This design was run with a modified .lib file in place of the original IHP SG13G2 PDK's. Gate delays, capacitances and power were changed (see the excerpt below), so these are not the results of the original IHP SG13G2. The PDK's .lef, .gds and wire RC files are unchanged.

**config.mk**
```make
export PLATFORM = ihp-sg13g2
export DESIGN_NAME = periph_poll_arbiter
export DESIGN_NICKNAME = d
export VERILOG_FILES = /design/src/rtl/periph_poll_pkg.sv /design/src/rtl/rr_arbiter.sv /design/src/rtl/periph_poll_arbiter.sv
export SDC_FILE = /design/constraint.sdc
export NUM_CORES = 1
export LEC_CHECK = 0
export CAP_MARGIN = 20
export CORE_UTILIZATION = 48
export DETAILED_ROUTE_END_ITERATION = 6
export DONT_BUFFER_PORTS = 1
export HOLD_SLACK_MARGIN = 0.05
export LIB_FILES = /design/modified/sg13g2_stdcell_typ_1p20V_25C.lib
export PLACE_DENSITY_LB_ADDON = 0.08
export REMOVE_ABC_BUFFERS = 1
export SLEW_MARGIN = 20
export SYNTH_ARGS = -nofsm -noshare
export SYNTH_HDL_FRONTEND = slang
export SYNTH_SLANG_ARGS = --single-unit
```
**constraint.sdc**
```tcl
create_clock -name clk -period 1.2 [get_ports clk]
set_clock_uncertainty 0.15 [all_clocks]
set_input_delay 0.24 -clock clk [delete_from_list [all_inputs] [get_ports clk]]
set_output_delay 0.24 -clock clk [all_outputs]
set_load 0.1 [all_outputs]
```
**src/rtl/periph_poll_pkg.sv**
```systemverilog
// Shared types and constants for the polled-peripheral arbiter.
// Optional timeout feature is enabled with the PPA_TIMEOUT_EN macro.
package periph_poll_pkg;

   typedef enum logic [2:0] {
      ST_IDLE      = 3'd0,
      ST_STAT_RD   = 3'd1,
      ST_STAT_WAIT = 3'd2,
      ST_DATA_RD   = 3'd3,
      ST_DATA_WAIT = 3'd4,
      ST_ACK       = 3'd5,
      ST_RESP      = 3'd6
   } state_e;

   localparam int unsigned STATUS_READY_BIT = 0;
   localparam logic        SEL_STATUS       = 1'b0;
   localparam logic        SEL_DATA         = 1'b1;

endpackage

```
**src/rtl/rr_arbiter.sv**
```systemverilog
// Round-robin grant selection: one-hot pointer register plus
// combinational first-requester-at-or-after-pointer search.
module rr_arbiter #(
   parameter int unsigned NREQ = 2
) (
   input  logic            clk,
   input  logic            rst_n,
   input  logic [NREQ-1:0] req,
   input  logic            upd,
   input  logic [NREQ-1:0] cur_gnt,
   output logic [NREQ-1:0] nxt_gnt_c
);

   localparam int unsigned IW = $clog2(NREQ);

   logic [NREQ-1:0] ptr;
   logic [IW-1:0]   start_c;
   logic [IW:0]     idx_c;
   logic            found_c;

   // Pointer moves to the slot just after the requester that was served
   always_ff @(posedge clk or negedge rst_n) begin
      if (!rst_n) begin
         ptr <= NREQ'(1);
      end else if (upd) begin
         ptr <= {cur_gnt[NREQ-2:0], cur_gnt[NREQ-1]};
      end
   end

   // First active request searching upward from the pointer, wrapping
   always_comb begin
      nxt_gnt_c = '0;
      start_c   = '0;
      idx_c     = '0;
      found_c   = 1'b0;
      for (int unsigned i = 0; i < NREQ; i++) begin
         if (ptr[i]) start_c = IW'(i);
      end
      for (int unsigned k = 0; k < NREQ; k++) begin
         idx_c = {1'b0, start_c} + (IW+1)'(k);
         if (idx_c >= (IW+1)'(NREQ)) idx_c = idx_c - (IW+1)'(NREQ);
         if (!found_c && req[idx_c[IW-1:0]]) begin
            nxt_gnt_c[idx_c[IW-1:0]] = 1'b1;
            found_c                  = 1'b1;
         end
      end
   end

endmodule

```
**src/rtl/periph_poll_arbiter.sv**
```systemverilog
// Shares one polled status/data peripheral among NREQ requesters.
// Per grant: poll status until ready, read data, ack the peripheral,
// return the word. Define PPA_TIMEOUT_EN to bound polling at TO_POLLS.
module periph_poll_arbiter
   import periph_poll_pkg::*;
#(
   parameter int unsigned NREQ     = 2,
   parameter int unsigned DW       = 16,
   parameter int unsigned TO_POLLS = 1000
) (
   input  logic            clk,
   input  logic            rst_n,
   input  logic [NREQ-1:0] req,
   output logic [NREQ-1:0] gnt,
   output logic            rsp_valid,
   output logic [DW-1:0]   rsp_data,
   output logic            rsp_err,
   output logic            periph_sel,
   output logic            periph_rd,
   input  logic [DW-1:0]   periph_rdata,
   output logic            periph_ack,
   output logic            busy
);

   if (NREQ < 2 || NREQ > 8) begin : g_nreq_chk
      $error("periph_poll_arbiter: NREQ must be 2..8");
   end
   if (TO_POLLS < 1) begin : g_to_chk
      $error("periph_poll_arbiter: TO_POLLS must be at least 1");
   end

   state_e          state, next_state;
   logic [NREQ-1:0] gnt_d;
   logic [DW-1:0]   rsp_data_d;
   logic [NREQ-1:0] arb_gnt_c;
   logic            arb_upd_c;

   rr_arbiter #(
      .NREQ (NREQ)
   ) u_arb (
      .clk       (clk),
      .rst_n     (rst_n),
      .req       (req),
      .upd       (arb_upd_c),
      .cur_gnt   (gnt),
      .nxt_gnt_c (arb_gnt_c)
   );

`ifdef PPA_TIMEOUT_EN
   localparam int unsigned PCW = $clog2(TO_POLLS + 1);

   logic [PCW-1:0] poll_cnt, poll_cnt_d, poll_inc_c;
   logic           rsp_err_d;

   assign poll_inc_c = (poll_cnt == '1) ? poll_cnt : poll_cnt + PCW'(1);

   // Not-ready poll counter, saturating
   always_ff @(posedge clk or negedge rst_n) begin
      if (!rst_n) begin
         poll_cnt <= '0;
         rsp_err  <= 1'b0;
      end else begin
         poll_cnt <= poll_cnt_d;
         rsp_err  <= rsp_err_d;
      end
   end
`else
   assign rsp_err = 1'b0;
`endif

   // State register
   always_ff @(posedge clk or negedge rst_n) begin
      if (!rst_n) state <= ST_IDLE;
      else        state <= next_state;
   end

   // Next-state, grant and captured-data logic
   always_comb begin
      next_state = state;
      gnt_d      = gnt;
      rsp_data_d = rsp_data;
      arb_upd_c  = 1'b0;
`ifdef PPA_TIMEOUT_EN
      poll_cnt_d = poll_cnt;
      rsp_err_d  = 1'b0;
`endif
      unique case (state)
         ST_IDLE: begin
            if (|req) begin
               gnt_d      = arb_gnt_c;
               next_state = ST_STAT_RD;
`ifdef PPA_TIMEOUT_EN
               poll_cnt_d = '0;
`endif
            end
         end
         ST_STAT_RD:   next_state = ST_STAT_WAIT;
         ST_STAT_WAIT: begin
            if (periph_rdata[STATUS_READY_BIT]) begin
               next_state = ST_DATA_RD;
            end else begin
`ifdef PPA_TIMEOUT_EN
               poll_cnt_d = poll_inc_c;
               if (poll_inc_c == PCW'(TO_POLLS)) begin
                  next_state = ST_RESP;
                  rsp_err_d  = 1'b1;
                  rsp_data_d = '0;
               end else begin
                  next_state = ST_STAT_RD;
               end
`else
               next_state = ST_STAT_RD;
`endif
            end
         end
         ST_DATA_RD:   next_state = ST_DATA_WAIT;
         ST_DATA_WAIT: begin
            rsp_data_d = periph_rdata;
            next_state = ST_ACK;
         end
         ST_ACK:       next_state = ST_RESP;
         ST_RESP: begin
            arb_upd_c  = 1'b1;
            gnt_d      = '0;
            next_state = ST_IDLE;
         end
         default:      next_state = ST_IDLE;
      endcase
   end

   // Registered outputs, decoded from the state being entered
   always_ff @(posedge clk or negedge rst_n) begin
      if (!rst_n) begin
         gnt        <= '0;
         rsp_data   <= '0;
         rsp_valid  <= 1'b0;
         periph_sel <= SEL_STATUS;
         periph_rd  <= 1'b0;
         periph_ack <= 1'b0;
         busy       <= 1'b0;
      end else begin
         gnt        <= gnt_d;
         rsp_data   <= rsp_data_d;
         rsp_valid  <= (next_state == ST_RESP);
         periph_sel <= (next_state == ST_DATA_RD) ? SEL_DATA : SEL_STATUS;
         periph_rd  <= (next_state == ST_STAT_RD) || (next_state == ST_DATA_RD);
         periph_ack <= (next_state == ST_ACK);
         busy       <= (next_state != ST_IDLE);
      end
   end

endmodule

```
**ihp-sg13g2_excerpts/config.mk**
```make
# Excerpt of ihp-sg13g2/config.mk
# A value set with ?= is a default, which the design's own settings replace.
export DONT_USE_CELLS += \
sg13g2_lgcp_1 \
sg13g2_sighold \
sg13g2_slgcp_1 \
sg13g2_dfrbp_2
export CORE_MARGIN ?= 17.5
export PLACE_DENSITY ?= 0.65
export MIN_ROUTING_LAYER    ?= Metal2
export MAX_ROUTING_LAYER    ?= Metal5
```
**ihp-sg13g2_excerpts/tech.lef**
```lef
# Excerpt of ihp-sg13g2/lef/sg13g2_tech.lef
LAYER Metal2
  TYPE ROUTING ;
  DIRECTION VERTICAL ;
  PITCH 0.48 ;
  WIDTH 0.20 ;
END Metal2
LAYER Metal3
  TYPE ROUTING ;
  DIRECTION HORIZONTAL ;
  PITCH 0.42 ;
  WIDTH 0.20 ;
END Metal3
LAYER Metal4
  TYPE ROUTING ;
  DIRECTION VERTICAL ;
  PITCH 0.48 ;
  WIDTH 0.20 ;
END Metal4
LAYER Metal5
  TYPE ROUTING ;
  DIRECTION HORIZONTAL ;
  PITCH 0.42 ;
  WIDTH 0.20 ;
END Metal5
# Excerpt of ihp-sg13g2/lef/sg13g2_stdcell.lef
SITE CoreSite
  CLASS CORE ;
  SIZE 0.48 BY 3.78 ;
END CoreSite
```
**ihp-sg13g2_excerpts/setRC.tcl**
```tcl
# Excerpt of ihp-sg13g2/setRC.tcl
# Resistance in kohm and capacitance in pF, per um of wire. Final timing uses extracted values instead.
set_layer_rc -layer Metal2 -resistance 2.53519E-03 -capacitance 1.69121E-04
set_layer_rc -layer Metal3 -resistance 1.54329E-03 -capacitance 1.82832E-04
set_layer_rc -layer Metal4 -resistance 6.31424E-04 -capacitance 1.66454E-04
set_layer_rc -layer Metal5 -resistance 6.84051E-04 -capacitance 8.57431E-05
set_wire_rc -signal -resistance 2.07259E-03 -capacitance 1.73072E-04
set_wire_rc -clock -resistance 2.48603E-03 -capacitance 1.44812E-04
```
**ihp-sg13g2_excerpts/modified/cells.lib**
```liberty
/* Modified .lib (not the original IHP SG13G2 values) */
/* An excerpt, not the whole library; the values are the modified ones that the flow read. Cells:
   for some kinds of gate, the type with the most total area after synthesis of run 1. Some cells of
   the worst setup path after synthesis of run 1 are included. Some of that path's arcs have their
   delay table, with only the index points near the path's slews and loads. Of an arc's conditions,
   only those that set its delay on the path are kept. The other tables are samples, cut to their
   first index points. Everything else is left out. */
/* /design/modified/sg13g2_stdcell_typ_1p20V_25C.lib (modified) */
library (sg13g2_stdcell_typ_1p20V_25C) {
  delay_model : table_lookup;
  capacitive_load_unit (1,pf);
  leakage_power_unit : "1pW";
  time_unit : "1ns";
  voltage_unit : "1V";
  input_threshold_pct_fall : 50;
  input_threshold_pct_rise : 50;
  nom_voltage : 1.2;
  output_threshold_pct_fall : 50;
  output_threshold_pct_rise : 50;
  slew_lower_threshold_pct_fall : 20;
  slew_lower_threshold_pct_rise : 20;
  slew_upper_threshold_pct_fall : 80;
  slew_upper_threshold_pct_rise : 80;
  power_lut_template (POWER_7x7ds1) {
    variable_1 : input_transition_time;
    variable_2 : total_output_net_capacitance;
  }
  lu_table_template (TIMING_DELAY_7x7ds1) {
    variable_1 : input_net_transition;
    variable_2 : total_output_net_capacitance;
  }
  power_lut_template (passive_POWER_7x1ds1) {
    variable_1 : input_transition_time;
  }
  cell (sg13g2_a21oi_1) {
    area : 9.072;
    cell_leakage_power : 43.5013;
    pin (Y) {
      direction : "output";
      function : "!((A1*A2)+B1)";
      timing () {
        related_pin : "A1";
        timing_sense : negative_unate;
        timing_type : combinational;
        cell_rise (TIMING_DELAY_7x7ds1) {
          index_1 ("0.0186, 0.0966, 0.174");
          index_2 ("0.001, 0.0234, 0.039");
          values ( \
            "0.0492557, 0.187638, 0.282173", \
            "0.0762802, 0.22172, 0.3167", \
            "0.0910734, 0.250375, 0.346563" \
          );
        }
      }
    }
    pin (A1) {
      direction : "input";
      capacitance : 0.00427977;
    }
    pin (A2) {
      direction : "input";
      capacitance : 0.00433028;
    }
    pin (B1) {
      direction : "input";
      capacitance : 0.00408717;
    }
  }
  cell (sg13g2_and3_1) {
    area : 12.7008;
    cell_leakage_power : 65.9979;
    pin (X) {
      direction : "output";
      function : "(A*B*C)";
      timing () {
        related_pin : "A";
        timing_sense : positive_unate;
        timing_type : combinational;
        cell_rise (TIMING_DELAY_7x7ds1) {
          index_1 ("0.0186, 0.0966, 0.174");
          index_2 ("0.001, 0.0234, 0.039");
          values ( \
            "0.0800114, 0.147302, 0.186429", \
            "0.108313, 0.176058, 0.215441", \
            "0.128916, 0.198027, 0.23743" \
          );
        }
      }
    }
    pin (A) {
      direction : "input";
      capacitance : 0.00253572;
    }
    pin (B) {
      direction : "input";
      capacitance : 0.00251441;
    }
    pin (C) {
      direction : "input";
      capacitance : 0.00252248;
    }
  }
  cell (sg13g2_buf_16) {
    area : 45.36;
    pin (X) {
      direction : "output";
      function : "A";
      timing () {
        related_pin : "A";
        timing_sense : positive_unate;
        timing_type : combinational;
        cell_fall (TIMING_DELAY_7x7ds1) {
          index_1 ("0.0186, 0.0966, 0.174");
          index_2 ("0.001, 0.3744, 0.624");
          values ( \
            "0.0467109, 0.0958744, 0.122331", \
            "0.0741162, 0.124237, 0.150628", \
            "0.092312, 0.143944, 0.170424" \
          );
        }
      }
    }
    pin (A) {
      direction : "input";
      capacitance : 0.0196074;
    }
  }
  cell (sg13g2_buf_8) {
    area : 23.5872;
    cell_leakage_power : 464.102;
    pin (X) {
      direction : "output";
      function : "A";
      internal_power () {
        related_pin : "A";
        rise_power (POWER_7x7ds1) {
          index_1 ("0.0186, 0.0966, 0.174");
          index_2 ("0.001, 0.1872, 0.312");
          values ( \
            "0.0627402, 0.0699157, 0.0702787", \
            "0.0615043, 0.0664695, 0.0681863", \
            "0.0622766, 0.0654303, 0.0658223" \
          );
        }
      }
    }
    pin (A) {
      direction : "input";
      capacitance : 0.00985065;
    }
  }
  cell (sg13g2_dfrbpq_1) {
    area : 48.9888;
    cell_leakage_power : 270.573;
    pin (Q) {
      direction : "output";
      function : "IQ";
      timing () {
        related_pin : "CLK";
        timing_sense : non_unate;
        timing_type : rising_edge;
        cell_fall (TIMING_DELAY_7x7ds1) {
          index_1 ("0.0186, 0.0966, 0.174");
          index_2 ("0.001, 0.0234");
          values ( \
            "0.0910282, 0.12338", \
            "0.113217, 0.145643", \
            "0.128134, 0.160543" \
          );
        }
      }
    }
    pin (CLK) {
      direction : "input";
      capacitance : 0.00412682;
      internal_power () {
        rise_power (passive_POWER_7x1ds1) {
          index_1 ("0.0186, 0.0966");
          values ( \
            "0.0149132, 0.0143917" \
          );
        }
      }
    }
    pin (D) {
      direction : "input";
      capacitance : 0.00211523;
    }
    pin (RESET_B) {
      direction : "input";
      capacitance : 0.00757912;
    }
    ff (IQ,IQN) {
      clear : "RESET_B'";
      clocked_on : "CLK";
      next_state : "D";
    }
  }
  cell (sg13g2_inv_1) {
    area : 5.4432;
    cell_leakage_power : 34.6518;
    pin (Y) {
      direction : "output";
      function : "!(A)";
      timing () {
        related_pin : "A";
        timing_sense : negative_unate;
        timing_type : combinational;
        cell_rise (TIMING_DELAY_7x7ds1) {
          index_1 ("0.0186, 0.0966, 0.174");
          index_2 ("0.001, 0.0234");
          values ( \
            "0.0183026, 0.0755582", \
            "0.0354517, 0.113367", \
            "0.0440188, 0.143317" \
          );
        }
      }
    }
    pin (A) {
      direction : "input";
      capacitance : 0.00318287;
    }
  }
  cell (sg13g2_mux2_1) {
    area : 18.144;
    cell_leakage_power : 96.0722;
    pin (X) {
      direction : "output";
      function : "(!S*A0)+(S*A1)";
      timing () {
        related_pin : "S";
        timing_sense : negative_unate;
        timing_type : combinational;
        when : "(A0 * !A1)";
        cell_fall (TIMING_DELAY_7x7ds1) {
          index_1 ("0.0186, 0.0966, 0.174");
          index_2 ("0.001, 0.0234");
          values ( \
            "0.110886, 0.163747", \
            "0.137594, 0.190398", \
            "0.154613, 0.207322" \
          );
        }
      }
      internal_power () {
        related_pin : "S";
        rise_power (POWER_7x7ds1) {
          index_1 ("0.0186, 0.0966, 0.174");
          index_2 ("0.001, 0.0234, 0.039");
          values ( \
            "0.0126167, 0.0131457, 0.013184", \
            "0.0124897, 0.012992, 0.0130731", \
            "0.0124464, 0.0128502, 0.0129358" \
          );
        }
      }
    }
    pin (A0) {
      direction : "input";
      capacitance : 0.00425424;
    }
    pin (A1) {
      direction : "input";
      capacitance : 0.00441345;
    }
    pin (S) {
      direction : "input";
      capacitance : 0.00772697;
    }
  }
  cell (sg13g2_nand2b_2) {
    area : 14.5152;
    pin (Y) {
      direction : "output";
      function : "!(!A_N*B)";
      timing () {
        related_pin : "A_N";
        timing_sense : positive_unate;
        timing_type : combinational;
        cell_fall (TIMING_DELAY_7x7ds1) {
          index_1 ("0.0186, 0.0966");
          index_2 ("0.001, 0.0468");
          values ( \
            "0.0597917, 0.133645", \
            "0.0868948, 0.160908" \
          );
        }
      }
    }
    pin (A_N) {
      direction : "input";
      capacitance : 0.00259562;
    }
    pin (B) {
      direction : "input";
      capacitance : 0.00662648;
    }
  }
  cell (sg13g2_nand3_1) {
    area : 9.072;
    cell_leakage_power : 56.6701;
    pin (Y) {
      direction : "output";
      function : "!(A*B*C)";
    }
    pin (A) {
      direction : "input";
      capacitance : 0.00339813;
    }
    pin (B) {
      direction : "input";
      capacitance : 0.0035512;
    }
    pin (C) {
      direction : "input";
      capacitance : 0.00351542;
    }
  }
  cell (sg13g2_nor2_2) {
    area : 10.8864;
    pin (Y) {
      direction : "output";
      function : "!(A+B)";
      timing () {
        related_pin : "B";
        timing_sense : negative_unate;
        timing_type : combinational;
        cell_rise (TIMING_DELAY_7x7ds1) {
          index_1 ("0.0186, 0.0966");
          index_2 ("0.0234, 0.039, 0.0648, 0.108");
          values ( \
            "0.0903787, 0.131927, 0.199983, 0.313571", \
            "0.12125, 0.163732, 0.232264, 0.346175" \
          );
        }
      }
    }
    pin (A) {
      direction : "input";
      capacitance : 0.00818268;
    }
    pin (B) {
      direction : "input";
      capacitance : 0.00790209;
    }
  }
  cell (sg13g2_nor2b_1) {
    area : 9.072;
    cell_leakage_power : 101.601;
    pin (Y) {
      direction : "output";
      function : "!(A+!B_N)";
    }
    pin (A) {
      direction : "input";
      capacitance : 0.00412211;
    }
    pin (B_N) {
      direction : "input";
      capacitance : 0.00319496;
    }
  }
  cell (sg13g2_o21ai_1) {
    area : 9.072;
    cell_leakage_power : 53.1888;
    pin (Y) {
      direction : "output";
      function : "!((A1+A2)*B1)";
      timing () {
        related_pin : "A1";
        timing_sense : negative_unate;
        timing_type : combinational;
        cell_rise (TIMING_DELAY_7x7ds1) {
          index_1 ("0.0186, 0.0966, 0.174");
          index_2 ("0.001, 0.0234");
          values ( \
            "0.0441154, 0.147594", \
            "0.0629299, 0.168981", \
            "0.0751634, 0.187285" \
          );
        }
      }
    }
    pin (A1) {
      direction : "input";
      capacitance : 0.00461902;
    }
    pin (A2) {
      direction : "input";
      capacitance : 0.00457662;
    }
    pin (B1) {
      direction : "input";
      capacitance : 0.00439719;
    }
  }
  cell (sg13g2_tielo) {
    area : 7.2576;
    cell_leakage_power : 39.3366;
    pin (L_LO) {
      direction : "output";
      function : "0";
    }
  }
}
```
Results with the modified .lib:
# Word level (Yosys, flattened, before mapping)
# Index checks and enable logic that the tools add are counted.
# word_totals
ff_bits	28
latch_bits	0
ramBits	0
romBits	0
wordCells	61
mem_count	0
# classes
addsub	3
multipliers	0
n_div	0
order_cmp	6
eq_ne	11
shifts	0
n_mux	21
n_bitwise	1
n_reduce_logical	10
# op_table
op	n
3-bit one-hot mux with 6 select lines	1
3-bit equality test (second input constant)	5
1-bit 2-to-1 mux	12
3-bit by 2-bit equality test with 1-bit output (second input constant)	3
2-bit 2-to-1 mux	4
3-bit by 1-bit equality test with 1-bit output (second input constant)	2
1-bit by 2-bit less-than comparator with 1-bit output (second input constant)	2
2-bit one-hot mux with 2 select lines	1
1-bit logical AND	3
3-bit zero test	1
3-bit 2-to-1 mux	1
3-bit nonzero test	1
1-bit by 1-bit adder with 2-bit output (second input constant)	1
1-bit demux with 1-bit select	2
1-bit greater-or-equal comparator (second input constant)	2
1-bit by 2-bit greater-or-equal comparator with 1-bit output (second input constant)	1
2-bit greater-or-equal comparator (second input constant)	1
2-bit != test (second input constant)	1
2-bit OR	1
2-bit AND reduction	1
2-bit nonzero test	1
2-bit OR reduction	1
1-bit subtractor (second input constant)	2
1-bit zero test	1
1-bit logical OR	1

# Longest topological paths before layout
# Gate-level depths: netlist of run 1.
# depth
ltp_word	12
ltp_mapped	5

# By module
# A second synthesis of run 1 with hierarchy kept.
# hier_totals
hier_cells	76
area_unflattened_um2	1966.8
# modules_own_cells
mod	n_inst	cells_per_inst	area_per_inst_um2	seq_area_each_um2
periph_poll_arbiter	1	70	1867.0	1273.7
rr_arbiter	1	6	99.8	49.0

# Worst setup path after synthesis of run 1
# Ideal clock, no wire load.
# synth_timing
path_kind	flip-flop to flip-flop
from	register state[1]
to	register rsp_data[10]
arrival_ns	0.709
required_time_ns	0.978
slack_ns	0.269
path_stages_with_launch	6
synth_period_minus_slack_ns	0.931
cell_sequence	dfrbpq_1 -> buf_16 -> nand2b_2 -> nor2_2 -> buf_8 -> mux2_1
# synth_between
elab_chain_len	1
# synth_lines
element	line	source
start: declaration	periph_poll_arbiter.sv:32	state_e state, next_state;
start signal: assignment	periph_poll_arbiter.sv:74	else state <= next_state;
3-bit equality test	periph_poll_arbiter.sv:87	unique case (state)
end signal: assignment	periph_poll_arbiter.sv:143	rsp_data <= rsp_data_d;
end: declaration	periph_poll_arbiter.sv:16	output logic [DW-1:0] rsp_data,
# No other way between the ends.
# A chain may end at the register's enable or synchronous reset.

# Use of the excerpt's cells after synthesis of run 1
# synth_cell_usage
cell	n	area_um2
dfrbpq_1	27	1322.7
mux2_1	10	181.4
buf_8	2	47.2
buf_16	1	45.4
nor2b_1	5	45.4
o21ai_1	5	45.4
nand3_1	4	36.3
nand2b_2	1	14.5
and3_1	1	12.7
nor2_2	1	10.9
a21oi_1	1	9.1
tielo	1	7.3
inv_1	1	5.4
types not in the excerpt (8)	22	263.1
total	82	2046.6

# Cell delays on the worst setup path before layout of run 1
# Ideal clock, no wire load.
# synth_path_start
path_kind	flip-flop to flip-flop
launch_clock_arrival_ns	0.0000
# synth_arcs
cell	arc	edge_in_out	input_transition_ns	fanout	load_cap_pF	cell_delay_ns
dfrbpq_1	CLK to Q	rise to fall	0.0000	1	0.0193	0.1121
buf_16	A to X	fall to fall	0.0395	10	0.0351	0.0586
nand2b_2	A_N to Y	fall to fall	0.0172	3	0.0160	0.0835
nor2_2	B to Y	fall to rise	0.0440	8	0.0645	0.2097
buf_8	A to X	rise to rise	0.2540	10	0.0723	0.1232
mux2_1	S to X	rise to fall	0.0425	1	0.0021	0.1217
# synth_capture
arrival_ns	0.7088
required_time_ns	0.9782
slack_ns	0.2694

Results with the modified .lib:
==> summary.md, run 1 <==
| Metric | Value |
|---|---|
| Critical path arrival | `0.89 ns` |
| Final min period | `0.991 ns` |
| Clock Sinks | `27` |
| Chip width | `100 um` |
| Vias in the first global route | `758` |
| TAP cells | `0` |
| Largest net degree at the start of global routing | `28` |
| Leakage dissipation | `73.9 nW` |
| Row count | `16` |
| Pwr dens | `2150 nW/um^2` |
| Metal4 WL | `0 um` |
| CTS Buf Count | `5` |
| VDD IR max | `12.0 mV` |
| Crit path max-delay family | `buffers and inverters` |
| Global-route wire length before repair | `5000 um` |
| Slew Limit Fails | `0` |
| WHS Path Cells | `2` |
| CTS resizes | `0` |
| Largest registers | `rsp_data: 16 flops, state: 3 flops, gnt: 2 flops` |
| Worst r2r path cells | `4` |
| Layout net count | `133` |
| Vias | `665` |
| Hold Fails Final Rpt | `0` |
| # DRC | `0` |
| Synth top area share | `0.646` |
| Most used cell along the critical path | `buf_1` |
| Pre-antenna DRT Iters | `4` |
| Worst Tran Pin Value | `0.286 ns` |
| Post-Syn Instances | `82` |
| Syn avg cell area | `25.0 um^2` |
| Critical path depth | `3` |
| Max reg flops | `16` |
| Clock root buffer | `buf_2` |
| Yosys cell types | `21` |
| Metal2 WL | `1700 um` |
| Count of boundary I/O pins | `44` |
| Setup violators final | `0` |
| Worst Setup End Kind | `async pin` |
| Crit Path Max Fanout | `8` |
| GRT Total Usage | `0.0478` |
| Starting Density | `0.522` |
| Unrepaired setup endpoints after global routing | `no` |
| Core ar. | `3920 um^2` |
| Overflow after GRT | `0` |
| Hold slack final | `0.0493 ns` |
| Worst Path Required | `1.10 ns` |
| Layout area overhead | `16.8%` |
| Placed inst area | `1980 um^2` |
| Share of layout cells above drive strength 1 | `0.143` |
| CP Cell Sequence | `dlygate4sd3_1, buf_1, buf_1` |
| Ant diodes | `0` |
| Pins over their fanout limit | `0` |
| Clock transition at path regs | `0.07 ns` |
| Max Root-Sink Buffers | `2` |
| Design area | `2390 um^2` |
| Post-synthesis sequential area ratio | `0.646` |
| Synth warnings | `1` |
| Buf+Inv Stages, Crit Path | `3` |
| Final period utilization | `0.826` |
| Wire per inst | `29.3 um` |
| Status | `completed` |
| WL final | `3280 um` |
| Most flop-heavy register | `rsp_data` |
| Cell at the slowest stage of the critical path | `dlygate4sd3_1` |
| Startpoint types | `input port` |
| Synth Register Bits | `27` |
| DP Wirelength | `2390 um` |
| DIE AREA | `10,100 um^2` |
| Dpl ws | `0.315 ns` |
| Maximum capacitance violations | `0` |
| HP Class | `flop to flop` |
| CP Class | `input port to async pin` |
| Worst slew margin | `0.886` |
| Top cells by area, synth | `dfrbpq_1, mux2_1, mux2_2` |
| Antenna Nets Post-Route | `0` |
| CTS HTree Levels | `2` |
| Sum Neg Setup Slack | `0 ns` |
| Finished Core Util | `0.610` |
| CTS tree | `done` |
| 1st-iter DRT viols | `31` |
| Fill count | `185` |
| Vias/cell | `5.94` |
| Chip height | `100 um` |
| Metal3 Wirelength | `1570 um` |
| Uppermost layer routed | `Metal3` |
| Initial antenna violation count | `0` |
| Synth area leader | `dfrbpq_1` |
| Fmax | `1010 MHz` |
| Final Wtd Congestion | `0.487` |
| Clock latency on the worst-skew pair | `0.15 ns` |
| IO Port Bufs | `0` |
| Cell Area, Synth | `2050 um^2` |
| CP peak stage delay | `0.28 ns` |
| Final worst slack | `0.209 ns` |
synth_stat cells, drive strengths merged:
cell type   n
tielo       1
and2        1
nor2        4
nand2b      4
dfrbpq     27
mux2       17
nor2b       5
o21ai       5
a21oi       1
buf         5
and3        1
inv         1
nor3        3
nand2       3
nand3       4
tightest hold or removal path, stage by stage (launching register included):
cell and delay, ns:
dfrbpq_1 0.12, nand2b_2 0.03, nor2_1 0.03
cell families after synthesis:
| kind of cell | Yosys count | synth area share |
|---|---|---|
| mux | 17 | 0.157 |
| other cells | 1 | 0.00355 |
| simple gates | 25 | 0.111 |
| compound gates | 6 | 0.0266 |
| flops | 27 | 0.646 |
| buf+inv | 6 | 0.0559 |
path summary, 6_finish.rpt:
check,end,from,slack (ns)
min in group asynchronous,gnt[1],rst_n,0.45
worst max-delay path,rsp_data[2],rst_n,0.21
max in group clk,rsp_data[2],state[1],0.31
worst min register to register,rsp_valid,state[2],0.05
worst min-delay path,rsp_valid,state[2],0.05
worst max register to register,rsp_data[2],state[1],0.31
layer usage:
metal / vias up / global-route usage
Metal5: - / 0
Metal4: 0 / 0
Metal3: 0 / 0.0795
Metal2: 307 / 0.116
Metal1: 358 / -
through the flow:
step | power (mW) | cells
4_1_cts | 5.16 | 108
5_1_grt | 5.28 | 112
2_1_floorplan | 4.47 | 77
3_5_place_dp | 4.66 | 82
6_report | 5.13 | 112
3_3_place_gp | 4.64 | 82
area by class of cell:
class	instances	area (um^2)	area share
sequential	27	1320	0.553
inverter	1	5.44	0.00228
multi-input combinational	48	602	0.252
tie	1	7.26	0.00303
clock buffer	6	59.9	0.0250
timing repair buffer	29	394	0.165
cell usage in the layout (no fill, tap or decap), drive strengths merged:
cell type / n
inv: 1
dfrbpq: 27
a21oi: 1
o21ai: 5
and2: 1
nor3: 3
nand3: 4
dlygate4sd3: 20
tielo: 1
nand2: 3
nor2b: 5
nor2: 4
mux2: 17
and3: 1
buf: 15
nand2b: 4
where the power goes:
part,internal (mW),switching [mW]
logic,0.607,0.293
clock network,0.196,0.220
registers,2.41,1.40
total,3.22,1.91
what timing repair did:
action | 4_1_cts | 5_1_grt
hold buffers | 20 | 0
hold endpoints to repair | 47 | 0
endpoints found under the setup margin | 0 | 0
setup buffers | 0 | 0
Note: power is estimated with default switching activity, not from simulation.
==> inputs of run 2 (changes only) <==
Settings changed: ABC_AREA set to 1.
Clock period 1.2 ns to 0.95 ns, I/O delays scaled along.
Results with the modified .lib:
==> run 2 against run 1 <==
Against the previous run: the run now ends with max-fanout violations unresolved; synthesized cell count grew 50%; critical path depth decreased by 3; setup slack lost 0.054 ns; via count increased by 23%; non-clock buffer count decreased by 4; global-route usage up 0.34 points; die area grew 0.46%; sequential cell count did not move; clock power is 26% higher; cell count increased by 34%; largest cell class unchanged; largest power group unchanged; highest routed layer is now Metal4.
==> summary.md, run 2 <==
| Metric | Value |
|---|---|
| Status | `finished, violations left (was completed)` |
| Failing checks | `max-fanout violations` |
| Chip width | `101 um (was 100 um)` |
| Syn avg cell area | `16.8 um^2 (was 25.0 um^2)` |
| Post-synthesis sequential area ratio | `0.642 (was 0.646)` |
| Initial antenna violation count | `0 (unchanged)` |
| Clock root buffer | `buf_2 (unchanged)` |
| Vias | `818 (was 665)` |
| Cell Area, Synth | `2060 um^2 (was 2050 um^2)` |
| CTS tree | `done (unchanged)` |
| Multiplexer area fraction after synthesis | `0.00880 (was 0.157)` |
| Max Root-Sink Buffers | `2 (unchanged)` |
| Core ar. | `3920 um^2 (unchanged)` |
| Synth warnings | `1 (unchanged)` |
| Setup violators final | `0 (unchanged)` |
| VDD IR max | `17.5 mV (was 12.0 mV)` |
| Largest family of logic cells by synthesized area | `simple AND/OR/NAND/NOR gates (was multiplexers)` |
| Share of layout cells above drive strength 1 | `0.0667 (was 0.143)` |
| Synth top area share | `0.642 (was 0.646)` |
| Vias in the first global route | `863 (was 758)` |
| Ant diodes | `0 (unchanged)` |
| Post-synth top flop | `dfrbpq_1 (unchanged)` |
| Final Wtd Congestion | `0.513 (was 0.487)` |
| CTS HTree Levels | `2 (unchanged)` |
| Leakage dissipation | `69.7 nW (was 73.9 nW)` |
| Synth area leader | `dfrbpq_1 (unchanged)` |
| Design area | `2470 um^2 (was 2390 um^2)` |
| Pins over their fanout limit | `1 (was 0)` |
| Synth Register Bits | `27 (unchanged)` |
| # DRC | `0 (unchanged)` |
| Pwr dens | `2490 nW/um^2 (was 2150 nW/um^2)` |
| Most common cell after layout, fill and taps aside | `nand2_1 (was dfrbpq_1)` |
| WL final | `3440 um (was 3280 um)` |
| Layout area overhead | `19.7% (was 16.8%)` |
| Clock transition at path regs | `0.07 ns (about the same)` |
| Final min period | `0.796 ns` |
| Metal3 Wirelength | `1610 um (was 1570 um)` |
| Yosys cell types | `15 (was 21)` |
| CP Class | `flop to primary output (was input port to async pin)` |
| CTS resizes | `0 (unchanged)` |
| Layout net count | `171 (was 133)` |
| Hold Fails Final Rpt | `0 (unchanged)` |
| Metal2 WL | `1820 um (was 1700 um)` |
| Worst Tran Pin Value | `0.278 ns (was 0.286 ns)` |
| Overflow after GRT | `0 (unchanged)` |
| Xor and xnor fraction of the mapped netlist area | `0 (unchanged)` |
| Count leader, synth | `nand2_1 (was dfrbpq_1)` |
| Simple-gate share of the synthesized area | `0.164 (was 0.111)` |
| Fmax | `1260 MHz` |
| Fill count | `196 (was 185)` |
| Antenna Nets Post-Route | `0 (unchanged)` |
| Vias/cell | `5.45 (was 5.94)` |
| Worst r2r path cells | `4 (unchanged)` |
| Placed inst area | `2050 um^2 (was 1980 um^2)` |
| Maximum capacitance violations | `0 (unchanged)` |
| IO Port Bufs | `0 (unchanged)` |
| Pre-antenna DRT Iters | `4 (unchanged)` |
| Slew Limit Fails | `0 (unchanged)` |
| Largest registers | `rsp_data: 16 flops, state: 3 flops, gnt: 2 flops (unchanged)` |
| Most frequent cells in the layout | `nand2_1, inv_1, dfrbpq_1 (was dfrbpq_1, dlygate4sd3_1, mux2_1)` |
| GRT Total Usage | `0.0512 (was 0.0478)` |
| Worst Setup End Kind | `primary output (was async pin)` |
| Critical path depth | `0 (was 3)` |
| Global-route wire length before repair | `5390 um (was 5000 um)` |
| HP Class | `input port to flop (was flop to flop)` |
| DIE AREA | `10,100 um^2 (about the same)` |
| CTS Buf Count | `5 (unchanged)` |
| Postcts setup bufs | `0 (unchanged)` |
| Final Power | `6.14 mW (was 5.13 mW)` |
| Metal4 WL | `16 um (was 0 um)` |
| Most flop-heavy register | `rsp_data (unchanged)` |
| Clock Sinks | `27 (unchanged)` |
| Clock latency on the worst-skew pair | `0.16 ns (was 0.15 ns)` |
| Crit Path Max Fanout | `3 (was 8)` |
| Post-Syn Instances | `123 (was 82)` |
| Startpoint types | `flop (was input port)` |
| Worst slew margin | `0.889 (was 0.886)` |
| Critical path arrival | `0.46 ns (was 0.89 ns)` |
| Final period utilization | `0.838` |
| Top cells by area, synth | `dfrbpq_1, nand2_1, o21ai_1 (was dfrbpq_1, mux2_1, mux2_2)` |
| Worst Path Required | `0.61 ns (was 1.10 ns)` |
| Wire per inst | `22.9 um (was 29.3 um)` |
| Synth cell count leaders | `nand2_1, dfrbpq_1, inv_1 (was dfrbpq_1, mux2_1, mux2_2)` |
| Max reg flops | `16 (unchanged)` |
| Count of boundary I/O pins | `44 (unchanged)` |
| Starting Density | `0.526 (was 0.522)` |
| Row count | `16 (unchanged)` |
| WHS Path Cells | `4 (was 2)` |
| TAP cells | `0 (unchanged)` |
| Unrepaired setup endpoints after global routing | `no (unchanged)` |
| Compound-gate portion of the synthesized area | `0.0836 (was 0.0266)` |
| Largest net degree at the start of global routing | `28 (unchanged)` |
| Chip height | `101 um (was 100 um)` |
| Sum Neg Setup Slack | `0 ns (unchanged)` |
| DP Wirelength | `2500 um (was 2390 um)` |
| 1st-iter DRT viols | `50 (was 31)` |
| Finished Core Util | `0.630 (was 0.610)` |
[run 2: cell types whose count changed after synthesis, sizes merged]
| cell | change |
|---|---|
| inv | +27 |
| nand2 | +27 |
| mux2 | -16 |
| o21ai | +14 |
| nor2b | -5 |
| nand3 | +4 |
| nor3 | -3 |
| nand2b | -2 |
| a21oi | -1 |
| and2 | -1 |
| and3 | -1 |
| buf | -1 |
| nor2 | -1 |
[run 2: per-stage QoR]
stage | hold WS, ns | cells | setup slack, ns
2_1_floorplan | 0.0367 | 119 | 0.215
3_3_place_gp | 0.0558 | 124 | 0.239
3_5_place_dp | 0.0561 | 124 | 0.235
4_1_cts | -0.0625 | 148 | 0.142
5_1_grt | 0.0621 | 150 | 0.120
6_report | 0.0652 | 150 | 0.154
[run 2: where the power goes]
group,switching [mW],internal (mW)
sequential,1.70,3.03
combinational,0.435,0.447
clock,0.279,0.248
[run 2: timing repair]
item	4_1_cts	5_1_grt
hold endpoints to repair	48	27
setup endpoints to repair	0	0
hold buffers	18	2
[run 2: final cells by class]
cell class | count | area [um^2] | area share
Inverter | 28 | 158 | 0.0640
Clock buffer | 6 | 59.9 | 0.0243
Tie cell | 1 | 7.26 | 0.00294
Sequential cell | 27 | 1320 | 0.536
Multi-Input combinational cell | 63 | 528 | 0.214
Timing Repair Buffer | 25 | 392 | 0.159
[run 2: path summary, 6_finish.rpt]
check	start	endpoint	slack, ns
hold / removal	req[0]	busy	0.07
max in group asynchronous	rst_n	busy	0.27
setup reg to reg	state[0]	rsp_data[2]	0.22
min in group asynchronous	rst_n	rsp_data[15]	0.35
hold reg to reg	state[2]	rsp_valid	0.07
setup / recovery	gnt[0]	gnt[0]	0.15
[run 2: tightest hold or removal path, cell delays in order]
cell and delay, ns:
inv_1 0.04, nand3_1 0.05, o21ai_1 0.04, inv_1 0.02
[run 2: cell families (layout without fill, tap and decap cells)]
kind of cell,count (synthesis),in the layout
compound gates,19,19
buf+inv,32,59
flops,27,27
mux,1,1
other cells,1,1
simple gates,43,43
[run 2: metal layers]
layer	GRT usage	share of wire
Metal2	0.124	0.53
Metal3	0.0855	0.47
Metal4	0	0.0047
Metal5	0	0
